**src/rtl/lif_osc_network.sv**
```systemverilog
// N-neuron leaky integrate-and-fire oscillator network with ring or all-to-all
// coupling, registered spike outputs and a saturating spike counter.
module lif_osc_network #(
    parameter int N          = 4,
    parameter int W          = 8,
    parameter int LEAK_SHIFT = 4,
    parameter int REFRACT    = 2
) (
    input  logic           clk,
    input  logic           rst_n,
    input  logic           ena,
    input  logic           mode,
    input  logic [N-1:0]   stim,
    input  logic [W-1:0]   stim_level,
    input  logic [W-1:0]   coup_weight,
    input  logic [W-1:0]   threshold,
    input  logic           count_clr,
    output logic [N-1:0]   spike,
    output logic           spike_any,
    output logic [7:0]     spike_count
);

    // Four guard bits cover v + stimulus + up to seven weighted coupling inputs.
    localparam int SW = W + 4;
    localparam logic [W-1:0] V_MAX     = '1;
    localparam logic [3:0]   REFR_INIT = 4'(REFRACT);

    function automatic logic [3:0] popcnt_skip(input logic [N-1:0] x, input int skip);
        logic [3:0] c;
        c = '0;
        for (int k = 0; k < N; k++) begin
            if (k != skip) c = c + 4'(x[k]);
        end
        return c;
    endfunction

    logic [W-1:0]  v        [N];
    logic [3:0]    refr     [N];
    logic [W-1:0]  v_nxt    [N];
    logic [3:0]    refr_nxt [N];
    logic [SW-1:0] coup     [N];
    logic [SW-1:0] sum      [N];
    logic [W-1:0]  sat      [N];
    logic [N-1:0]  spike_nxt;
    logic [8:0]    count_sum;

    always_comb begin
        for (int i = 0; i < N; i++) begin
            if (mode)
                coup[i] = SW'(popcnt_skip(spike, i)) * SW'(coup_weight);
            else
                coup[i] = spike[(i + N - 1) % N] ? SW'(coup_weight) : '0;
            sum[i] = SW'(v[i]) - SW'(v[i] >> LEAK_SHIFT)
                   + (stim[i] ? SW'(stim_level) : '0) + coup[i];
            sat[i] = (sum[i] > SW'(V_MAX)) ? V_MAX : sum[i][W-1:0];
        end
    end

    // NOTE: every signal gets a default at the top of the block so no path
    // leaves it unassigned; otherwise synthesis infers a latch.
    always_comb begin
        spike_nxt = '0;
        for (int i = 0; i < N; i++) begin
            v_nxt[i]    = v[i];
            refr_nxt[i] = refr[i];
            if (ena) begin
                if (refr[i] != 4'd0) begin
                    refr_nxt[i] = refr[i] - 4'd1;
                    v_nxt[i]    = '0;
                end else if (threshold != '0 && sat[i] >= threshold) begin
                    spike_nxt[i] = 1'b1;
                    v_nxt[i]     = '0;
                    refr_nxt[i]  = REFR_INIT;
                end else begin
                    v_nxt[i] = sat[i];
                end
            end
        end
    end

    assign count_sum = {1'b0, spike_count} + 9'(popcnt_skip(spike, -1));

    // NOTE: the membrane and refractory arrays are a handful of flops, not a
    // RAM, so they take the async reset like any other state register.
    always_ff @(posedge clk or negedge rst_n) begin
        if (!rst_n) begin
            for (int i = 0; i < N; i++) begin
                v[i]    <= '0;
                refr[i] <= '0;
            end
            spike <= '0;
        end else begin
            // NOTE: non-blocking assignments keep every neuron reading the
            // previous cycle's spike vector regardless of statement order.
            for (int i = 0; i < N; i++) begin
                v[i]    <= v_nxt[i];
                refr[i] <= refr_nxt[i];
            end
            spike <= spike_nxt;
        end
    end

    always_ff @(posedge clk or negedge rst_n) begin
        if (!rst_n)
            spike_count <= '0;
        else if (count_clr)
            spike_count <= '0;
        else if (ena)
            spike_count <= count_sum[8] ? 8'hFF : count_sum[7:0];
    end

    assign spike_any = |spike;

endmodule

```
**config.mk**
```make
export PLATFORM = asap7
export DESIGN_NAME = lif_osc_network
export DESIGN_NICKNAME = d
export VERILOG_FILES = /design/src/rtl/lif_osc_network.sv
export SDC_FILE = /design/constraint.sdc
export NUM_CORES = 1
export LEC_CHECK = 0
export ABC_AREA = 1
export BUFFER_PORTS_ARGS = -buffer_cell BUFx3_ASAP7_75t_R
export CAP_MARGIN = 30
export CORE_MARGIN = 1.5
export CORE_UTILIZATION = 35
export CORNER = TC
export CTS_CLUSTER_SIZE = 24
export DETAILED_ROUTE_END_ITERATION = 12
export PLACE_DENSITY = 0.49
export SLEW_MARGIN = 20
export SYNTH_ARGS = -nofsm -noshare
export SYNTH_HDL_FRONTEND = slang
export SYNTH_SLANG_ARGS = --single-unit
```
**constraint.sdc**
```tcl
# times in ps, capacitances in fF
create_clock -name clk -period 940 [get_ports clk]
set_input_delay 94 -clock clk [delete_from_list [all_inputs] [get_ports clk]]
set_output_delay 94 -clock clk [all_outputs]
set_load 1 [all_outputs]
```
==> results of run 1 <==
-- power by group --
group | switching [W] | internal [W]
combinational | 0.000582 | 0.000376
sequential | 0.0000206 | 0.0000763
clock | 0.0000360 | 0.0000396
-- worst max path at each step --
stage                         end  slack (ps)  startpoint  cells past startpoint
after detailed placement    v[20]          28    spike[0]                     30
final                        v[0]          54    spike[1]                     27
after global routing         v[0]          15    spike[1]                     27
after CTS                 refr[9]          28    spike[0]                     29
after floorplan             v[17]          89    spike[3]                     31
after global placement      v[20]          33    spike[0]                     30
-- logic make-up (layout without fill, tap and decap cells) --
kind of cell             count (synthesis)  count (layout)  share of synthesized area (%)
AO/OA/AOI/OAI                          373             373                           26.0
XOR/XNOR                               109             109                           10.8
adder cells (fa/ha/maj)                 59              59                           6.87
buffers and inverters                  309             351                           9.60
flip-flops                              60              60                           13.9
other                                    1              60                         0.0267
AND/OR/NAND/NOR                        564             564                           32.9
-- cell type report --
type                       count  area share, %
tap                          158           2.63
tie                           60           1.50
clock inverter                 6          0.333
multi-input combinational   1105           71.3
sequential                    60           13.0
inverter                     267           6.82
clock buffer                  10          0.998
timing repair buffer          68           3.43
-- metal layers --
metal	up-vias	routed length (µm)
M2	6868	1650
M7	-	0
M6	0	0
M1	4695	-
M4	51	217
M5	0	59
M3	376	1950
-- worst max-delay path: stages, from the launching register on --
cell and delay (ps):
DFFASRHQNx1 65, INVx1 44, FAx1 139, INVx1 68, NAND2x1 34, XOR2x2 45
AND2x2 26, NOR2x1 16, AND2x2 22, INVx1 11, AOI21x1 13, OR2x2 24
AO32x1 33, AND2x2 26, INVx1 12, OAI21x1 14, FAx1 25, NAND2x1 18
NOR2x1 38, INVx1 24, NOR2x1 24, OAI22x1 19, AOI21x1 17, OAI21x1 12
AOI21x1 18, NOR2x1 17, NOR2x1 33, AO21x1 26
-- metrics by stage --
stage          utilization [%]  instance area, µm²  cells
2_1_floorplan                -                 166   1534
3_3_place_gp              37.5                 173   1715
3_5_place_dp              37.5                 173   1715
4_1_cts                   38.0                 175   1731
5_1_grt                   38.0                 175   1734
6_report                  38.0                 175   1734
-- layout by cell type (no fill, tap or decap), types with 7 or more instances in the layout --
cell type    Yosys  layout
NOR3x1          14      14
XOR2x2          84      84
NAND2x1        186     186
AO22x1          18      18
BUFx8            0      10
FAx1            48      48
MAJx2           11      11
DFFASRHQNx1     60      60
TIEHIx1          1      60
AND3x1          38      38
INVx1          252     252
XNOR2x2         18      18
AOI22x1         13      13
AO21x1          65      65
BUFx3            6      67
NAND3x1         33      33
OAI22x1         17      17
OA21x2          20      20
AOI21x1        120     120
NAND2x2          7       7
OAI21x1        115     115
NOR2x1         171     171
INVx2           12      12
OR3x1           12      12
AND2x2          81      81
OR2x2           12      12
-- state kept, by name, summed over array words and instances, names as in the netlist --
name	count
v	32
spike_count	8
refr	16
spike	4
-- timing repair --
item                                    CTS  global route
endpoints found under the setup margin    0            10
endpoints found under the hold margin     0             0
setup buffers                             0             3
==> out/qor.txt, run 1 <==
Worst Max-Slew Pin Slew -> 206 ps
Die X -> 24.6 µm
top cell type's share of synthesized area -> 13.9%
RR Startpoint -> spike[1]
Place WS -> 28.0 ps
leading cell types by count after synthesis -> INVx1 (252), NAND2x1 (186), NOR2x1 (171)
Clock transition at path regs -> 17 ps
clock sinks -> 60
VDD IR-drop max -> 0.00203 V
crit start category -> register
register area share after synthesis -> 13.9%
HPWL after DPL -> 3170 µm
top cells by area, synth -> DFFASRHQNx1 (14%), NAND2x1 (10%), NOR2x1 (9.1%)
Synth async-reset ratio -> 100%
largest fanout on the critical path -> 8
GRT M3 Usage -> 16.1%
Gates resized, CTS repair -> 0
worst hold endpoint -> spike_count[7]
run status -> completed
FF-to-FF End -> v[0]
DR vias -> 11990
H-Tree Level Count -> 3
critical path class -> reg -> reg
unrepaired setup endpoints after global routing -> no
M4 GRT Util -> 1.29%
CP arrival -> 923 ps
power density over the cells -> 6450 nW/µm²
Slew Viols, Final -> 0
Fmax achieved -> 1.13 GHz
number of CTS-inserted buffers -> 9
Multi-input gate area -> 125 µm²
Hold Path Class -> in -> reg
layout cell share with drive strength beyond 1 -> 21.4%
diode count -> 0
final setup vio count -> 0
Final ANT Viol Nets -> 0
largest net degree at the start of global routing -> 61
# IOs -> 46
CTS Buffer Depth -> 2
die span in y -> 24.6 µm
final WL -> 3870 µm
M2 Usage GRT -> 19.1%
Required @ worst endpoint -> 978 ps
gr busiest metal -> M2
vias in the first global route -> 11040
P&R area growth vs syn -> 7.20%
later-pin clock latency in the skew report -> 57 ps
Synth Flop Type -> DFFASRHQNx1
cell depth of the worst flop-to-flop path -> 27
drt drc -> 0
global-route wire length before repair -> 6020 µm
hold buffers post-CTS -> 0
grt total ovfl -> 0
vias per inst -> 6.91
Crit. End Element -> register
Fin Setup TNS -> 0 ps
Hold Startpoint -> count_clr
TritonCTS clock tree -> done
WL/cell -> 2.23 µm
initial core utilization -> 35.5%
fin crit period -> 886 ps
gr usage total -> 7.77%
Tot Pwr -> 0.00113 W
Final Hold Vio Count -> 0
nets@finish -> 1652
clk root buf -> BUFx8
worst hold slack -> 47.7 ps
Buffers on Ports -> 45
leakage -> 140 nW
period utilisation layout -> 94.2%
Unique masters post-synth -> 39
Yosys reg bits -> 60
Synth Instances -> 1475
Max-Cap Viols -> 0
initial drt markers -> 134
Seq. cell area -> 22.7 µm²
cell row count -> 79
flop2flop setup slack -> 54 ps
RePlAce Congestion -> 0.588
area leader, netlist -> DFFASRHQNx1
Post-Route Skew -> 3.74 ps
synthesized area -> 164 µm²
worst hold path cell count -> 2
DIE AREA -> 606 µm²
Synth Warn # -> 1
syn avg cell area -> 0.111 µm²
worst setup slack after layout -> 54.3 ps
Core Region -> 461 µm²
Slew Limit Headroom -> 35.6%
top-count cell post-synth -> INVx1
First-pass DRT Iterations -> 3
fill count -> 2422
(Power assumes the default switching activity.)
==> inputs of run 2 (changes only) <==
==> constraint.sdc (replaced) <==
# times in ps, capacitances in fF
create_clock -name clk -period 940 [get_ports clk]
set_input_delay 47 -clock clk [delete_from_list [all_inputs] [get_ports clk]]
set_output_delay 47 -clock clk [all_outputs]
set_load 1 [all_outputs]
==> out/qor.txt, run 2 (synthesis gave the netlist of run 1 again) <==
run status -> completed (unchanged)
First-pass DRT Iterations -> 4 (was 3)
period utilisation layout -> 95.0% (was 94.2%)
crit start category -> register (unchanged)
commonest non-fill, non-tap cell in the layout -> INVx1 (unchanged)
fill count -> 2454 (was 2422)
RR Startpoint -> spike[2] (was spike[1])
gr usage total -> 7.69% (was 7.77%)
vias in the first global route -> 11204 (was 11040)
# IOs -> 46 (unchanged)
Fin Setup TNS -> 0 ps (unchanged)
Crit. End Element -> register (unchanged)
CP peak stage delay -> 124 ps (was 139 ps)
Core Region -> 461 µm² (unchanged)
Clk pwr share -> 6.7% (about the same)
Top Registers -> v x32, refr x16, spike_count x8 (unchanged)
part of the power in combinational logic -> 84.8% (about the same)
Required @ worst endpoint -> 978 ps (about the same)
later-pin clock latency in the skew report -> 58 ps (was 57 ps)
vias per inst -> 6.93 (was 6.91)
fin crit period -> 893 ps (was 886 ps)
cell depth of the worst flop-to-flop path -> 28 (was 27)
Reg with most FFs -> v (unchanged)
cell family with most CP delay -> simple AND/OR/NAND/NOR gates (unchanged)
power density over the cells -> 6410 nW/µm² (was 6450 nW/µm²)
Final Hold Vio Count -> 0 (unchanged)
grt total ovfl -> 0 (unchanged)
Sw Share -> 56.3% (was 56.5%)
Slew Viols, Final -> 0 (unchanged)
largest net degree at the start of global routing -> 61 (unchanged)
most frequent cells in the layout -> INVx1 (252), NAND2x1 (186), NOR2x1 (171) (unchanged)
TritonCTS clock tree -> done (unchanged)
Pint -> 0.000495 W (was 0.000492 W)
Layout Utilization -> 38.3% (was 38.0%)
Final ANT Viol Nets -> 0 (unchanged)
RePlAce Congestion -> 0.586 (was 0.588)
Fmax achieved -> 1.12 GHz (was 1.13 GHz)
worst hold slack -> 13.7 ps (was 47.7 ps)
VDD IR-drop max -> 0.00215 V (was 0.00203 V)
Post-Route Skew -> 3.90 ps (was 3.74 ps)
Buffers on Ports -> 45 (unchanged)
H-Tree Level Count -> 3 (unchanged)
Hold Path Class -> in -> async (was in -> reg)
critical path class -> reg -> reg (unchanged)
final WL -> 3820 µm (was 3870 µm)
diode count -> 0 (unchanged)
P&R area growth vs syn -> 8.02% (was 7.20%)
number of CTS-inserted buffers -> 9 (unchanged)
Max-Cap Viols -> 0 (unchanged)
largest fanout on the critical path -> 8 (unchanged)
CTS Buffer Depth -> 2 (unchanged)
flop2flop setup slack -> 47 ps (was 54 ps)
DR vias -> 12066 (was 11990)
global-route wire length before repair -> 5960 µm (was 6020 µm)
layout cell share with drive strength beyond 1 -> 21.8% (was 21.4%)
nets@finish -> 1660 (was 1652)
clk root buf -> BUFx8 (unchanged)
FF-to-FF End -> v[0] (unchanged)
die span in y -> 24.6 µm (unchanged)
leakage -> 142 nW (was 140 nW)
initial core utilization -> 35.5% (unchanged)
Worst Max-Slew Pin Slew -> 194 ps (was 206 ps)
max reg flops -> 32 (unchanged)
CP arrival -> 931 ps (was 923 ps)
WP depth -> 28 (was 27)
unrepaired setup endpoints after global routing -> no (unchanged)
cell row count -> 79 (unchanged)
clock sinks -> 60 (unchanged)
HPWL after DPL -> 3160 µm (was 3170 µm)
register share of total power -> 8.6% (about the same)
CP endpoint -> v[0] (unchanged)
Slew Limit Headroom -> 39.2% (was 35.6%)
DIE AREA -> 606 µm² (unchanged)
Tot Pwr -> 0.00113 W (about the same)
CP bufs+invs -> 6 (was 5)
WL/cell -> 2.19 µm (was 2.23 µm)
Critical Path Source -> spike[2] (was spike[1])
initial drt markers -> 166 (was 134)
drt drc -> 0 (unchanged)
Gates resized, CTS repair -> 0 (unchanged)
Net Sw Power -> 0.000637 W (was 0.000639 W)
Clock transition at path regs -> 17 ps (about the same)
Die X -> 24.6 µm (unchanged)
final setup vio count -> 0 (unchanged)
Slowest cell on crit path -> FAx1 (unchanged)
-- run 2: cell count changes in the layout (fill, tap and decap cells not counted), sizes merged --
cell     previous run  this run
BUF                78        86
CKINVDC             0         1
INV               273       272
-- run 2: final cells by class --
| class | count | area (µm²) | share of cell area [%] |
|---|---|---|---|
| sequential | 60 | 22.7 | 12.9 |
| inverter | 267 | 12.0 | 6.77 |
| multi-input combinational | 1105 | 125 | 70.8 |
| tie | 60 | 2.62 | 1.49 |
| tap | 158 | 4.61 | 2.61 |
| clock inverter | 6 | 0.758 | 0.429 |
| timing repair buffer | 76 | 7.13 | 4.04 |
| clock buffer | 10 | 1.78 | 1.01 |
-- run 2: timing repair --
action	CTS	global route
setup endpoints to repair	0	10
hold endpoints to repair	1	6
setup buffers	0	5
hold buffers	1	2
-- run 2: power by group through the flow --
stage / clock [W] / combinational [W] / sequential (W)
6_report: 0.0000755 / 0.000960 / 0.0000969
5_1_grt: 0.0000805 / 0.00101 / 0.0000986
4_1_cts: 0.0000777 / 0.000961 / 0.0000972
3_5_place_dp: 0 / 0.000958 / 0.0000984
3_3_place_gp: 0 / 0.000959 / 0.0000984
2_1_floorplan: 0 / 0.000870 / 0.0000909
-- run 2: per-layer routing --
| metal | share of wire [%] | wire length [µm] | global-route usage [%] |
|---|---|---|---|
| M2 | 41 | 1560 | 18.1 |
| M6 | 0 | 0 | 0 |
| M5 | 1.5 | 57 | 1.09 |
| M4 | 6.8 | 260 | 1.84 |
| M7 | 0 | 0 | 0 |
| M3 | 51 | 1940 | 16.1 |
-- run 2: worst register-to-register path, delay by kind of cell, from the launching register on --
family / cells / stage delay (ps)
DFF: 1 / 70
xor gates and xnor gates: 1 / 45
adders and majority gates: 2 / 149
and+or+nand+nor: 11 / 280
buffers and inverters: 6 / 177
AOI/OAI and AO/OA: 8 / 153
-- run 2: worst min-delay path by stage --
stage	slack (ps)	depth (start not counted)	endpoint	from
2_1_floorplan	26	0	refr[0]	rst_n
3_3_place_gp	59	1	refr[3]	refr[3]
3_5_place_dp	59	1	refr[3]	refr[3]
4_1_cts	12	3	spike_count[7]	count_clr
5_1_grt	9	3	spike_count[3]	rst_n
6_report	14	3	spike_count[3]	rst_n
-- run 2: metrics by stage --
step | cells | setup slack, ps | instance area [µm²]
CTS | 1733 | 31.5 | 175
global placement | 1716 | 36.2 | 173
floorplan | 1534 | 88.6 | 166
detailed placement | 1716 | 30.6 | 173
finish | 1742 | 47.1 | 177
global route | 1742 | 1.77 | 177
==> inputs of run 3 (changes only) <==
- CORE_ASPECT_RATIO: unset -> 1.4
- PLACE_DENSITY: 0.49 -> 0.51
- clock period: 940 -> 780 ps (I/O delays scaled with it)
==> out/qor.txt, run 3 (synthesis gave the netlist of run 1 again) <==
clock sinks -> 60 (unchanged)
cell depth of the worst flop-to-flop path -> 31 (was 28)
max reg flops -> 32 (unchanged)
number of CTS-inserted buffers -> 9 (unchanged)
crit start category -> register (unchanged)
Slew Viols, Final -> 0 (unchanged)
Slew Limit Headroom -> 36.0% (was 39.2%)
final setup vio count -> 31 (was 0)
violated checks -> setup timing
Critical Path Source -> v[16] (was spike[2])
FF-to-FF End -> v[18] (was v[0])
Hold Path Class -> in -> reg (was in -> async)
# IOs -> 46 (unchanged)
Buffers on Ports -> 45 (unchanged)
most used cell, CP -> FAx1
die span in y -> 28.6 µm (was 24.6 µm)
vias in the first global route -> 12120 (was 11204)
diode count -> 0 (unchanged)
CP peak stage delay -> 74 ps (was 124 ps)
Cell Area, Placed -> 189 µm² (was 173 µm²)
gr usage total -> 8.07% (was 7.69%)
Crit. End Element -> register (unchanged)
Die X -> 21.3 µm (was 24.6 µm)
clk root buf -> BUFx8 (unchanged)
H-Tree Level Count -> 3 (unchanged)
unrepaired setup endpoints after global routing -> yes (was no)
RePlAce Congestion -> 0.572 (was 0.586)
later-pin clock latency in the skew report -> 56 ps (was 58 ps)
drt drc -> 0 (unchanged)
worst hold slack -> 8.00 ps (was 13.7 ps)
nets@finish -> 1841 (was 1660)
worst hold endpoint -> spike_count[7]
P&R area growth vs syn -> 20.0% (was 8.02%)
largest net degree at the start of global routing -> 61 (unchanged)
Tot Pwr -> 0.00160 W (was 0.00113 W)
Top Registers -> v x32, refr x16, spike_count x8 (unchanged)
DIE AREA -> 608 µm² (was 606 µm²)
Slowest cell on crit path -> FAx1 (unchanged)
commonest non-fill, non-tap cell in the layout -> BUFx3 (was INVx1)
Post-Route Skew -> 3.66 ps (was 3.90 ps)
Layout Cells excl Fill -> 1953 (was 1742)
global-route wire length before repair -> 6310 µm (was 5960 µm)
Fmax achieved -> 1.25 GHz (was 1.12 GHz)
Worst Max-Slew Pin Slew -> 205 ps (was 194 ps)
Reg with most FFs -> v (unchanged)
WL/cell -> 2.06 µm (was 2.19 µm)
First-pass DRT Iterations -> 4 (unchanged)
TritonCTS clock tree -> done (unchanged)
CTS Buffer Depth -> 2 (unchanged)
period utilisation layout -> 103% (was 95.0%)
Final Hold Vio Count -> 0 (unchanged)
Core Region -> 463 µm² (was 461 µm²)
most frequent cells in the layout -> BUFx3 (240), INVx1 (237), NAND2x1 (184) (was INVx1 (252), NAND2x1 (186), NOR2x1 (171))
Max-Cap Viols -> 0 (unchanged)
CP arrival -> 836 ps (was 931 ps)
DR vias -> 12750 (was 12066)
power density over the cells -> 8140 nW/µm² (was 6410 nW/µm²)
fin crit period -> 800 ps (was 893 ps)
DP Cell Count -> 1905 (was 1716)
flop2flop setup slack -> -20 ps (was 47 ps)
critical path class -> reg -> reg (unchanged)
cell row count -> 94 (was 79)
initial core utilization -> 35.3% (was 35.5%)
final WL -> 4030 µm (was 3820 µm)
vias per inst -> 6.53 (was 6.93)
run status -> finished, violations left (was completed)
fill count -> 2533 (was 2454)
leakage -> 177 nW (was 142 nW)
worst setup slack after layout -> -19.9 ps (was 47.1 ps)
HPWL after DPL -> 3420 µm (was 3160 µm)
layout cell share with drive strength beyond 1 -> 32.0% (was 21.8%)
initial drt markers -> 182 (was 166)
Clock transition at path regs -> 16 ps (was 17 ps)
Required @ worst endpoint -> 816 ps (was 978 ps)
grt total ovfl -> 0 (unchanged)
design area -> 196 µm² (was 177 µm²)
largest fanout on the critical path -> 8 (unchanged)
RR Startpoint -> v[16] (was spike[2])
VDD IR-drop max -> 0.00190 V (was 0.00215 V)
Fin Setup TNS -> -350 ps (was 0 ps)
Final ANT Viol Nets -> 0 (unchanged)
worst hold path cell count -> 3
Hold Startpoint -> count_clr
## run 3: changes by cell type in the layout (fill, tap and decap cells not counted), moves of 3 or more
cell | before | now
BUFx6f | 1 | 15
NOR3x2 | 1 | 4
NOR2x1 | 171 | 162
NAND3x1 | 33 | 28
INVx2 | 12 | 23
NAND3x2 | 0 | 5
NOR3x1 | 14 | 11
INVx1 | 252 | 237
NOR2x2 | 5 | 14
BUFx3 | 70 | 240
## run 3: worst max path at each step
stage            end  cells past startpoint
2_1_floorplan  v[21]                     31
3_3_place_gp   v[21]                     30
3_5_place_dp   v[21]                     30
4_1_cts        v[18]                     31
5_1_grt        v[23]                     31
6_report       v[18]                     31
## run 3: routing by layer
metal / global-route usage, % / wire length [µm] / share of wire, % / vias to the layer above
M7: 0 / 0 / 0 / -
M6: 0 / 0 / 0 / 0
M5: 1.51 / 75 / 1.9 / 0
M4: 0.787 / 190 / 4.7 / 44
M3: 18.8 / 2260 / 56 / 400
M2: 17.5 / 1510 / 37 / 7242
M1: - / - / - / 5064
## run 3: timing repair
| item | 4_1_cts | 5_1_grt |
|---|---|---|
| hold buffers | 1 | 0 |
| endpoints found under the setup margin | 35 | 47 |
| setup buffers | 18 | 13 |
| gates resized for setup | 12 | 15 |
| endpoints found under the hold margin | 1 | 0 |
| pin swaps | 35 | 36 |
## run 3: cell type report
| cell class | instances | area (µm²) | area share [%] |
|---|---|---|---|
| repair buffers | 257 | 23.4 | 11.9 |
| clock inverters | 5 | 0.700 | 0.357 |
| multi-input cells | 1105 | 127 | 64.7 |
| clock buffers | 11 | 1.98 | 1.01 |
| well taps | 188 | 5.48 | 2.79 |
| tie cells | 60 | 2.62 | 1.34 |
| inverters | 267 | 12.3 | 6.27 |
| flip-flops and latches | 60 | 22.7 | 11.6 |
## run 3: where the power goes
part,switching [W],internal (W)
clock,0.0000428,0.0000535
combinational,0.000771,0.000616
sequential,0.0000209,0.0000919
total,0.000835,0.000762
## run 3: critical path: cells and delay by family, from the launching register on
| kind | cells | cell delay, ps |
|---|---|---|
| adders and majority gates | 6 | 254 |
| and+or+nand+nor | 8 | 137 |
| buffers and inverters | 9 | 180 |
| DFF | 1 | 61 |
| AOI/OAI and AO/OA | 8 | 140 |
## run 3: metrics by stage
step                      utilization, %  setup slack (ps)
after floorplan                        -             -37.8
after global placement              40.8             -45.1
after detailed placement            40.8             -50.7
after CTS                           41.9             -28.9
after global routing                42.4             -59.4
final                               42.4             -19.9
